<file path="config.mk">
export PLATFORM = asap7
export DESIGN_NAME = bubbledrive8_ledseq
export DESIGN_NICKNAME = d
export VERILOG_FILES = /design/src/rtl/bubbledrive8_ledseq.sv
export SDC_FILE = /design/constraint.sdc
export NUM_CORES = 1
export LEC_CHECK = 0
export ABC_AREA = 1
export BUFFER_PORTS_ARGS = -buffer_cell BUFx4_ASAP7_75t_R
export CAP_MARGIN = 20
export CORE_ASPECT_RATIO = 1.75
export CORE_UTILIZATION = 52
export CORNER = WC
export DETAILED_ROUTE_END_ITERATION = 10
export PLACE_DENSITY = 0.71
export SLEW_MARGIN = 20
export SYNTH_ARGS = -nofsm -noshare
export SYNTH_HDL_FRONTEND = slang
export SYNTH_SLANG_ARGS = --single-unit
</file>
<file path="constraint.sdc">
# times in ps, capacitances in fF
create_clock -name MCLK -period 552 [get_ports MCLK]
set_clock_uncertainty 5 [all_clocks]
set_input_delay 82.8 -clock MCLK [delete_from_list [all_inputs] [get_ports MCLK]]
set_output_delay 82.8 -clock MCLK [all_outputs]
set_load 2 [all_outputs]
</file>
<file path="src/rtl/bubbledrive8_ledseq.sv">
// Multi-channel status-LED pattern generator: shared tick prescaler, phase-locked
// slow/fast blink and per-channel N-flash error codes, with registered LED drive.
module bubbledrive8_ledseq #(
    parameter int CH         = 4,
    parameter int TICK_DIV   = 48000,
    parameter int SLOW_T     = 500,
    parameter int FAST_T     = 125,
    parameter int CODE_ON_T  = 200,
    parameter int CODE_OFF_T = 300,
    parameter int CODE_GAP_T = 1500,
    parameter bit ACTIVE_LOW = 1'b1
) (
    input  logic            MCLK,
    input  logic            nRST,
    input  logic [3*CH-1:0] MODE,
    input  logic [4*CH-1:0] CODE,
    input  logic            SYNC,
    output logic [CH-1:0]   nLED,
    output logic            TICK
);

    localparam int MAX_A = (SLOW_T > FAST_T) ? SLOW_T : FAST_T;
    localparam int MAX_B = (CODE_ON_T > CODE_OFF_T) ? CODE_ON_T : CODE_OFF_T;
    localparam int MAX_C = (CODE_GAP_T > TICK_DIV) ? CODE_GAP_T : TICK_DIV;
    localparam int MAX_D = (MAX_A > MAX_B) ? MAX_A : MAX_B;
    localparam int MAX_T = (MAX_C > MAX_D) ? MAX_C : MAX_D;
    localparam int CW    = $clog2(MAX_T + 1);

    typedef enum logic [1:0] {
        ST_ON  = 2'b00,
        ST_OFF = 2'b01,
        ST_GAP = 2'b10
    } code_st_e;

    logic [CW-1:0] pre_r;
    logic          tick_r;
    logic [CW-1:0] slow_cnt_r;
    logic [CW-1:0] fast_cnt_r;
    logic          slow_ph_r;
    logic          fast_ph_r;
    logic [CH-1:0] lit_s;
    logic [CH-1:0] nled_r;

    // Tick prescaler; TICK fires the cycle after the count reaches its terminal value
    always_ff @(posedge MCLK or negedge nRST) begin
        if (!nRST) begin
            pre_r  <= {CW{1'b0}};
            tick_r <= 1'b0;
        end else if (SYNC) begin
            pre_r  <= {CW{1'b0}};
            tick_r <= 1'b0;
        end else if (pre_r == CW'(TICK_DIV - 1)) begin
            pre_r  <= {CW{1'b0}};
            tick_r <= 1'b1;
        end else begin
            pre_r  <= pre_r + CW'(1'b1);
            tick_r <= 1'b0;
        end
    end

    // Shared slow/fast blink phases, so every blinking channel stays aligned
    always_ff @(posedge MCLK or negedge nRST) begin
        if (!nRST) begin
            slow_cnt_r <= {CW{1'b0}};
            fast_cnt_r <= {CW{1'b0}};
            slow_ph_r  <= 1'b1;
            fast_ph_r  <= 1'b1;
        end else if (SYNC) begin
            slow_cnt_r <= {CW{1'b0}};
            fast_cnt_r <= {CW{1'b0}};
            slow_ph_r  <= 1'b1;
            fast_ph_r  <= 1'b1;
        end else if (tick_r) begin
            if (slow_cnt_r == CW'(SLOW_T - 1)) begin
                slow_cnt_r <= {CW{1'b0}};
                slow_ph_r  <= ~slow_ph_r;
            end else begin
                slow_cnt_r <= slow_cnt_r + CW'(1'b1);
            end
            if (fast_cnt_r == CW'(FAST_T - 1)) begin
                fast_cnt_r <= {CW{1'b0}};
                fast_ph_r  <= ~fast_ph_r;
            end else begin
                fast_cnt_r <= fast_cnt_r + CW'(1'b1);
            end
        end else begin
            slow_cnt_r <= slow_cnt_r;
            fast_cnt_r <= fast_cnt_r;
        end
    end

    for (genvar i = 0; i < CH; i++) begin : g_ch
        logic [2:0]    mode_s;
        logic [3:0]    code_s;
        logic          force_s;
        logic          ch_lit_s;
        code_st_e      st_r;
        logic [CW-1:0] t_r;
        logic [3:0]    n_r;
        logic [3:0]    lat_r;
        logic [2:0]    prev_mode_r;

        assign mode_s  = MODE[3*i +: 3];
        assign code_s  = CODE[4*i +: 4];
        // Held in the entry state outside code mode, on the entry cycle itself, and during SYNC
        assign force_s = SYNC || (mode_s != 3'b100) || (prev_mode_r != 3'b100);

        // Per-channel flash-code sequencer; a zero code parks the channel in the dark gap
        always_ff @(posedge MCLK or negedge nRST) begin
            if (!nRST) begin
                st_r        <= ST_ON;
                t_r         <= {CW{1'b0}};
                n_r         <= 4'd0;
                lat_r       <= 4'd0;
                prev_mode_r <= 3'b000;
            end else begin
                prev_mode_r <= mode_s;
                if (force_s) begin
                    st_r  <= (code_s == 4'd0) ? ST_GAP : ST_ON;
                    t_r   <= {CW{1'b0}};
                    n_r   <= 4'd0;
                    lat_r <= code_s;
                end else if (tick_r) begin
                    case (st_r)
                        ST_ON: begin
                            if (t_r == CW'(CODE_ON_T - 1)) begin
                                t_r <= {CW{1'b0}};
                                n_r <= n_r + 4'd1;
                                if (({1'b0, n_r} + 5'd1) >= {1'b0, lat_r}) begin
                                    st_r <= ST_GAP;
                                end else begin
                                    st_r <= ST_OFF;
                                end
                            end else begin
                                t_r <= t_r + CW'(1'b1);
                            end
                        end
                        ST_OFF: begin
                            if (t_r == CW'(CODE_OFF_T - 1)) begin
                                t_r  <= {CW{1'b0}};
                                st_r <= ST_ON;
                            end else begin
                                t_r <= t_r + CW'(1'b1);
                            end
                        end
                        ST_GAP: begin
                            if (t_r == CW'(CODE_GAP_T - 1)) begin
                                t_r   <= {CW{1'b0}};
                                n_r   <= 4'd0;
                                lat_r <= code_s;
                                st_r  <= (code_s == 4'd0) ? ST_GAP : ST_ON;
                            end else begin
                                t_r <= t_r + CW'(1'b1);
                            end
                        end
                        default: begin
                            st_r <= ST_GAP;
                            t_r  <= {CW{1'b0}};
                            n_r  <= 4'd0;
                        end
                    endcase
                end else begin
                    st_r <= st_r;
                end
            end
        end

        // Lit decode from the channel mode and the shared/per-channel state
        always_comb begin
            ch_lit_s = 1'b0;
            case (mode_s)
                3'b001:  ch_lit_s = 1'b1;
                3'b010:  ch_lit_s = slow_ph_r;
                3'b011:  ch_lit_s = fast_ph_r;
                3'b100:  ch_lit_s = (st_r == ST_ON);
                3'b101:  ch_lit_s = ~slow_ph_r;
                default: ch_lit_s = 1'b0;
            endcase
        end

        assign lit_s[i] = ch_lit_s;
    end

    // Registered LED drive with configurable polarity
    always_ff @(posedge MCLK or negedge nRST) begin
        if (!nRST) begin
            nled_r <= {CH{ACTIVE_LOW}};
        end else if (ACTIVE_LOW) begin
            nled_r <= ~lit_s;
        end else begin
            nled_r <= lit_s;
        end
    end

    assign nLED = nled_r;
    assign TICK = tick_r;

endmodule

</file>
---- After elaboration in Yosys (flattened, before gate mapping) ----
Index checks and enable logic that the tools add are counted.
cells by class
  add/sub/neg operators ................... 15
  multipliers ............................. 0
  divide/modulo/power cells ............... 0
  order comparisons ....................... 4
  eq/ne operators ......................... 67
  shift operators ......................... 0
  multiplexer cells ....................... 112
  bitwise operators ....................... 3
  reductions and logical operators ........ 45
operator list
  cell                     number
  $mux W16                 28
  $pmux W16 S3             4
  $mux W4                  32
  $add A16 B1 Y16 const B  7
  $eq A16 B9 Y1 const B    5
  $eq A16 B11 Y1 const B   4
  $eq A16 B8 Y1 const B    4
  $ne A3 B3 Y1 const B     20
  $mux W2                  28
  $pmux W4 S3              4
  $reduce_and A4 Y1        8
  $reduce_bool A2 Y1       15
  $eq A3 B2 Y1 const B     8
  $eq A3 B3 Y1 const B     8
  $pmux W2 S3              4
  $add A4 B1 Y5 const B    4
  $ge A5 B4 Y1             4
  $pmux W1 S5              4
  $add A4 B1 Y4 const B    4
  $eq A16 B16 Y1 const B   1
  $eq A16 B7 Y1 const B    1
  $logic_not A4 Y1         4
  $eq A3 B1 Y1 const B     4
  $reduce_and A3 Y1        4
  9 further kinds          37
word-level totals
  register bits ........................... 171
  latch bits .............................. 0
  memory bits (writable) .................. 0
  ROM bits ................................ 0
  input bits .............................. 31
  output and inout bits ................... 5
  logic and storage cells ................. 273
  memories ................................ 0

---- Longest topological paths before layout ----
Gate-level depths: netlist of the first run.
  depth in word-level cells ............... 7
  gate-level depth with buffers ........... 11
  gate-level depth less buffers ........... 10

---- Worst setup path before layout of the first run ----
Ideal clock, no wire load.
  path type ............................... reg-to-reg
  from .................................... reg g_ch[1].t_r[12]
  to ...................................... reg g_ch[1].t_r[13]
  library setup time ...................... 36.1 ps
  arrival ................................. 435.1 ps
  required time ........................... 510.9 ps
  path slack .............................. 75.8 ps
  cell stages (with the launch flop) ...... 10
  buffers on the path ..................... 1
  period minus slack after synthesis ...... 476.2 ps
  path through ............................ DFFASRHQNx1 -> NAND2x1 -> NOR2x1 -> NAND2x1 -> OAI21x1 -> AOI21x1 -> NOR2x2 -> NAND2x2 -> BUFx6f -> AND4x2
between the ends
  cells in the longest elaborated chain, start to end .. 5
  elaborated cells on any way between the ends .. 10
  those cells by class .................... 1 x add/sub; 3 x eq/ne; 6 x mux
RTL lines
  element                                  RTL line       source
  start: declaration                       98             logic [CW-1:0] t_r;
  start signal: assignment                 112            t_r <= {CW{1'b0}};
  start signal: assignment                 120            t_r <= {CW{1'b0}};
  start signal: assignment                 127            t_r <= {CW{1'b0}};
  $add A16 B1 Y16 (tied with other cells)  135, 143, 153
  $mux W16, on equally long branches       147, 126, 139
  $pmux W16 S3 (*)                         124            case (st_r)
  $mux W16 (*)                             123            end else if (tick_r) begin
  $mux W16 (*)                             118            if (force_s) begin
Mark *: on every way between the ends. The rest lies on a longest branch, timed or not. The select of a mux whose other input is x is not followed.
A chain may end at the register's enable or synchronous reset.

---- Worst setup path in the final report of the first run ----
Ends and elaborated chain as after synthesis.

==> metrics.txt, run 1 <==
CTS tree=built; 1st-iter DRT viols=167; first-pass GRT wire length=4510 um; P&R area growth vs syn=14.8%; cell taking the most area after synthesis=DFFASRHQNx1; initial core utilization=0.528; delay-heaviest family, CP=simple AND/OR/NAND/NOR gates; critical path's most frequent cell=NAND2x1; GPL Wtd Cong=0.565; max-slew violations=0; Final Routed Wirelength=2690 um; Crit path depth=8; fin crit period=507 ps; Clock Sink Count=171; Core Region=295 um^2; synthesized flop and latch total=171; crit path to=g_ch[1].t_r[13]; Crit. End Element=flop; hold path startpoint=MODE[9]; drt pass-1 iters=5; clock buffer depth=2; reg2reg start=g_ch[1].t_r[12]; R2R setup slack=45 ps; switching share of power=0.272; CTS Root Buffer Type=BUFx8; final worst-path cycle share=0.918; Routed Antenna Nets=0; CP max FO=16; Total Routing Usage GR=0.0914; Die H=24.9 um; top cell type's share of synthesized area=0.416; CTS buffer count=17; worst rel slew slack=0.432; CP startpoint kind=flop; clock group share of total power=0.579; logic gate share of total power=0.080; Mapped Area=156 um^2; total number of vias=10100; Post-DP HPWL=2080 um; Synth Area per Inst=0.135 um^2; FF-to-FF path depth=8; critical path buffer and inverter count=0; CP Cell Sequence=NAND2x1, NOR2x1, NAND2x1, OAI21x1, AOI21x1, NOR2x2, NAND2x2, AND4x2; Final TNS setup=0 ps; CTS clk-pin slew, worst paths=19 ps; vias in the first global route=9747; Clk Latency, worst-skew pair=115 ps; share of layout cells above drive strength 1=0.183; Synth Flop Type=DFFASRHQNx1; Arr. time, crit path=588 ps; required time of the worst setup path=633 ps; NumNets Final=1419; Chip Width=15.1 um; H-tree depth=4; Net Switching=0.142 mW; DRC viols=0; Die ar.=375 um^2; Slew @ Worst Pin=182 ps; hold crit path type=primary input to flop; Area contributors post-synth=DFFASRHQNx1, NAND2x1, NOR2x1, OAI21x1, AND3x1; RSZ-0062 raised after global routing=no; Worst IR Drop VDD=2.15 mV; I/O Buffers=35; fraction of registers with async set/reset=1.00; IO Pins=36; final instance area=179 um^2; Critical Path Source=g_ch[1].t_r[12]; Seq/Total Area, Yosys=0.416; status=complete, no violations; Antenna diodes=0; # rows=84; cell count after synthesis=1154; Seq pwr share=0.341; unique cell type count in the Yosys netlist=43; slowest cell on the critical path=DFFASRHQNx1; Hold Violations, Final=0; Post-CTS Setup Bufs=0; number of vias per cell=6.48; maxcap violations=0; Crit Path Category=flop to flop; CP max stage delay=113 ps; Overflow after GRT=0; internal power=0.379 mW; largest net degree at the start of global routing=57; power per cell area=2930 mW/mm^2; r2r endpoint=g_ch[1].t_r[13]; placed cell area=171 um^2; detailed-route wire length per cell=1.72 um; Final setup viols=0; synth warn=1; leakage=1860 nW; Achievable Freq=1970 MHz
cells in the mapped netlist (2+ instances only):
cell         count
DFFASRHQNx1    171
INVx1          169
NAND2x1        155
NOR2x1         121
AND3x1          92
OAI21x1         71
AND2x2          55
AOI21x1         42
AO21x1          38
OA21x2          33
NAND3x1         23
AND4x1          21
OR3x1           18
NOR3x1          16
BUFx2           14
XOR2x2          13
NAND2x2         10
NOR2x2          10
OR4x1           10
AOI211x1         9
OAI22x1          9
XNOR2x2          6
BUFx3            5
OR2x2            5
AND3x4           4
BUFx6f           4
INVx2            4
MAJx2            4
AND3x2           3
AND4x2           2
AO32x1           2
INVx3            2
INVx4            2
OA211x2          2
through the flow:
step	cells	worst slack, ps	utilization	hold WS, ps	power (mW)
2_1_floorplan	1324	75.8	-	35.0	0.207
3_3_place_gp	1519	47.7	0.579	80.4	0.222
3_5_place_dp	1519	45.4	0.579	82.3	0.222
4_1_cts	1565	45.7	0.606	1.41	0.529
5_1_grt	1565	22.9	0.606	1.90	0.540
6_report	1565	45.3	0.606	7.41	0.523
power by group through the flow:
stage | logic, mW | clock network, mW | registers (mW)
floorplan | 0.0253 | 0 | 0.181
global placement | 0.0398 | 0 | 0.182
detailed placement | 0.0400 | 0 | 0.182
CTS | 0.0420 | 0.308 | 0.178
global route | 0.0449 | 0.317 | 0.178
finish | 0.0420 | 0.303 | 0.178
cells by family after synthesis:
logic type,synth area share
other cells,0.000281
compound gates,0.152
simple gates,0.342
fa+ha+maj,0.00337
buf+inv,0.0666
flops,0.416
xor+xnor,0.0196
layer usage:
layer  part of all wire  global-route usage  routed length (um)
M2                 0.33               0.175                 900
M6                    0                   0                   0
M3                 0.60               0.223                1610
M4                0.051              0.0193                 137
M7                    0                   0                   0
M5                0.016              0.0198                  42
flip-flops by register name, indices dropped and copies added, names as in the netlist, 4 cells and up:
register / flops
nLED: 4
g_ch.lat_r: 16
fast_cnt_r: 16
slow_cnt_r: 16
g_ch.st_r: 8
g_ch.prev_mode_r: 12
pre_r: 16
g_ch.n_r: 16
g_ch.t_r: 64
worst reg2reg max path: stages, from the launching register on:
cell and delay (ps):
DFFASRHQNx1 113, NAND2x1 42, NOR2x1 41, NAND2x1 45, OAI21x1 31, AOI21x1 31, NOR2x2 35, NAND2x2 64
AND4x2 72
placed cells by master (no fill, tap or decap), types with 2 or more instances in the layout:
cell	netlist	layout
AO21x1	38	38
INVx3	2	5
MAJx2	4	4
BUFx16f	0	16
AND3x4	4	4
BUFx4	0	34
NOR3x1	16	16
INVx1	169	169
OAI22x1	9	9
AND2x2	55	55
BUFx3	5	2
XOR2x2	13	13
AOI211x1	9	9
NAND2x1	155	155
OA211x2	2	2
OR2x2	5	5
NOR2x1	121	121
INVx2	4	4
AOI21x1	42	42
BUFx8	0	7
INVx4	2	5
TIEHIx1	1	171
AO32x1	2	2
AND4x2	2	2
NOR2x2	10	10
NAND2x2	10	10
DFFASRHQNx1	171	171
BUFx6f	4	3
AND4x1	21	21
AND3x2	3	3
BUFx2	14	30
OAI21x1	71	71
OR4x1	10	10
OA21x2	33	33
NAND3x1	23	23
XNOR2x2	6	6
AND3x1	92	92
OR3x1	18	18
area by class of cell:
type                    count  area [um^2]
well taps                 168         4.90
repair buffers             70         6.44
multi-input cells         780         80.5
clock inverters             6        0.481
fillers                  1624          116
flip-flops and latches    171         64.8
clock buffers              22         6.18
tie cells                 171         7.48
inverters                 177         7.95
what timing repair did:
| item | CTS | global route |
|---|---|---|
| endpoints found under the hold margin | 70 | 0 |
| resized for setup | 0 | 0 |
| hold buffers | 18 | 0 |
worst min-delay path by stage:
stage                             endpoint  slack, ps  depth (start not counted)
floorplan                        fast_ph_r         35                          0
global placement           g_ch[3].st_r[0]         80                          1
detailed placement         g_ch[3].st_r[0]         82                          1
CTS                 g_ch[3].prev_mode_r[0]          1                          2
global route        g_ch[1].prev_mode_r[0]          2                          2
finish              g_ch[3].prev_mode_r[0]          7                          2
No activity file was read; power rests on OpenSTA's default activity.
==> inputs of run 2 (changes only) <==
--- a/config.mk
+++ b/config.mk
@@ -6,8 +6,7 @@
 export NUM_CORES = 1
 export LEC_CHECK = 0
 export ABC_AREA = 1
-export BUFFER_PORTS_ARGS = -buffer_cell BUFx4_ASAP7_75t_R
-export CAP_MARGIN = 20
+export BUFFER_PORTS_ARGS = -buffer_cell BUFx2_ASAP7_75t_R
 export CORE_ASPECT_RATIO = 1.75
 export CORE_UTILIZATION = 52
 export CORNER = WC
==> metrics.txt, run 2 (same netlist as run 1, synthesis figures left out) <==
Overflow after GRT=0; Hold Violations, Final=0; Final TNS setup=0 ps; worst rel slew slack=0.377; Clock Sink Count=171; critical path buffer and inverter count=2; CP Cell Sequence=NOR2x2, AND2x4, AND2x2, NAND2x1, OAI21x1, NAND2x2, INVx2, AOI21x1, BUFx2, OAI21x1, NOR2x2; largest net degree at the start of global routing=62; CTS clk-pin slew, worst paths=21 ps; CP max FO=13; Final Routed Wirelength=2740 um; IO Pins=36; RSZ-0062 raised after global routing=no; final worst-path cycle share=0.951; Slew @ Worst Pin=199 ps; CTS tree=built; clock buffer depth=2; DRC viols=0; maxcap violations=0; Fill cells=1579; hold crit path type=primary input to async pin; CTS Root Buffer Type=BUFx8; Largest register FFs=64; Die H=24.9 um; Routed Antenna Nets=0; Total Routing Usage GR=0.0927; P&R area growth vs syn=16.6%; Resized cells post-CTS=0; share of layout cells above drive strength 1=0.199; leakage=1860 nW; delay-heaviest family, CP=simple AND/OR/NAND/NOR gates; Reg area=64.8 um^2; Chip Width=15.1 um; Crit. End Element=flop; Worst IR Drop VDD=1.78 mV; status=complete, no violations; Final setup viols=0; Core Region=295 um^2; CTS buffer count=17; multi-input logic area=80.5 um^2; initial core utilization=0.528; Clk Latency, worst-skew pair=118 ps; # rows=84; number of vias per cell=6.49; Die ar.=375 um^2; slowest cell on the critical path=DFFASRHQNx1; Achievable Freq=1910 MHz; detailed-route wire length per cell=1.72 um; vias in the first global route=10000; Post-DP HPWL=2080 um; fin crit period=525 ps; max-slew violations=0; CP startpoint kind=flop; first-pass GRT wire length=4570 um; NumNets Final=1442; total number of vias=10300; Antenna diodes=0; Biggest register=g_ch.t_r; most frequent cells in the layout=DFFASRHQNx1, TIEHIx1, INVx1; Post-CTS Setup Bufs=0; Crit Path Category=flop to flop; cts hold-fix bufs=41; H-tree depth=4; CP max stage delay=119 ps; drt pass-1 iters=4; I/O Buffers=35; power per cell area=2970 mW/mm^2; required time of the worst setup path=629 ps; final hold slack=14.0 ps; 1st-iter DRT viols=163; GPL Wtd Cong=0.549; Arr. time, crit path=602 ps
[run 2: cell count changes in the layout (fill, tap and decap cells not counted), moves of 2 or more]
cell and change:
CKINVDCx5p33 +5, BUFx8 -5, BUFx6f -3, BUFx4 -34, INVx4 -3, BUFx2 +58, INVx8 +2, CKINVDCx6p67 +4
[run 2: worst paths after layout]
kind                            slack, ps      startpoint                     end  depth (start not counted)
worst max-delay path                   27  g_ch[3].t_r[0]         g_ch[3].t_r[15]                         11
worst min-delay path                   14            nRST         g_ch[3].t_r[12]                          3
max in group asynchronous             348            nRST          g_ch[1].n_r[2]                          4
min in group MCLK                      20         MODE[1]  g_ch[0].prev_mode_r[1]                          3
worst max register to register         27  g_ch[3].t_r[0]         g_ch[3].t_r[15]                         11
worst min register to register         83  g_ch[0].t_r[9]          g_ch[0].t_r[9]                          1
[run 2: layout make-up]
| type | instances | area share |
|---|---|---|
| multi-input cells | 780 | 0.443 |
| flip-flops and latches | 171 | 0.357 |
| inverters | 177 | 0.0438 |
| tie cells | 171 | 0.0412 |
| repair buffers | 93 | 0.0384 |
| clock buffers | 17 | 0.0292 |
| well taps | 168 | 0.0270 |
| clock inverters | 15 | 0.0202 |
[run 2: through the flow]
step,instance area [um^2],utilization,setup slack (ps),instances,total power [mW]
after floorplan,163,-,75.8,1324,0.207
after global placement,170,0.575,38.5,1519,0.219
after detailed placement,170,0.575,32.5,1519,0.220
after CTS,182,0.615,27.4,1592,0.543
after global routing,182,0.615,7.94,1592,0.557
final,182,0.615,27.3,1592,0.539
[run 2: metal layers]
layer | wire length [um] | GRT usage | up-vias
M6 | 0 | 0 | 0
M7 | 0 | 0 | -
M1 | - | - | 4078
M2 | 876 | 0.175 | 5835
M5 | 43 | 0.0225 | 0
M4 | 169 | 0.0202 | 41
M3 | 1650 | 0.226 | 374
[run 2: worst min-delay path, stage by stage]
cell,delay [ps]
BUFx2,19
BUFx2,23
BUFx8,50
[run 2: where the power goes]
group	total, mW	switching (mW)	internal, mW
sequential	0.178	0.00263	0.175
combinational	0.0421	0.0269	0.0138
clock	0.319	0.140	0.179
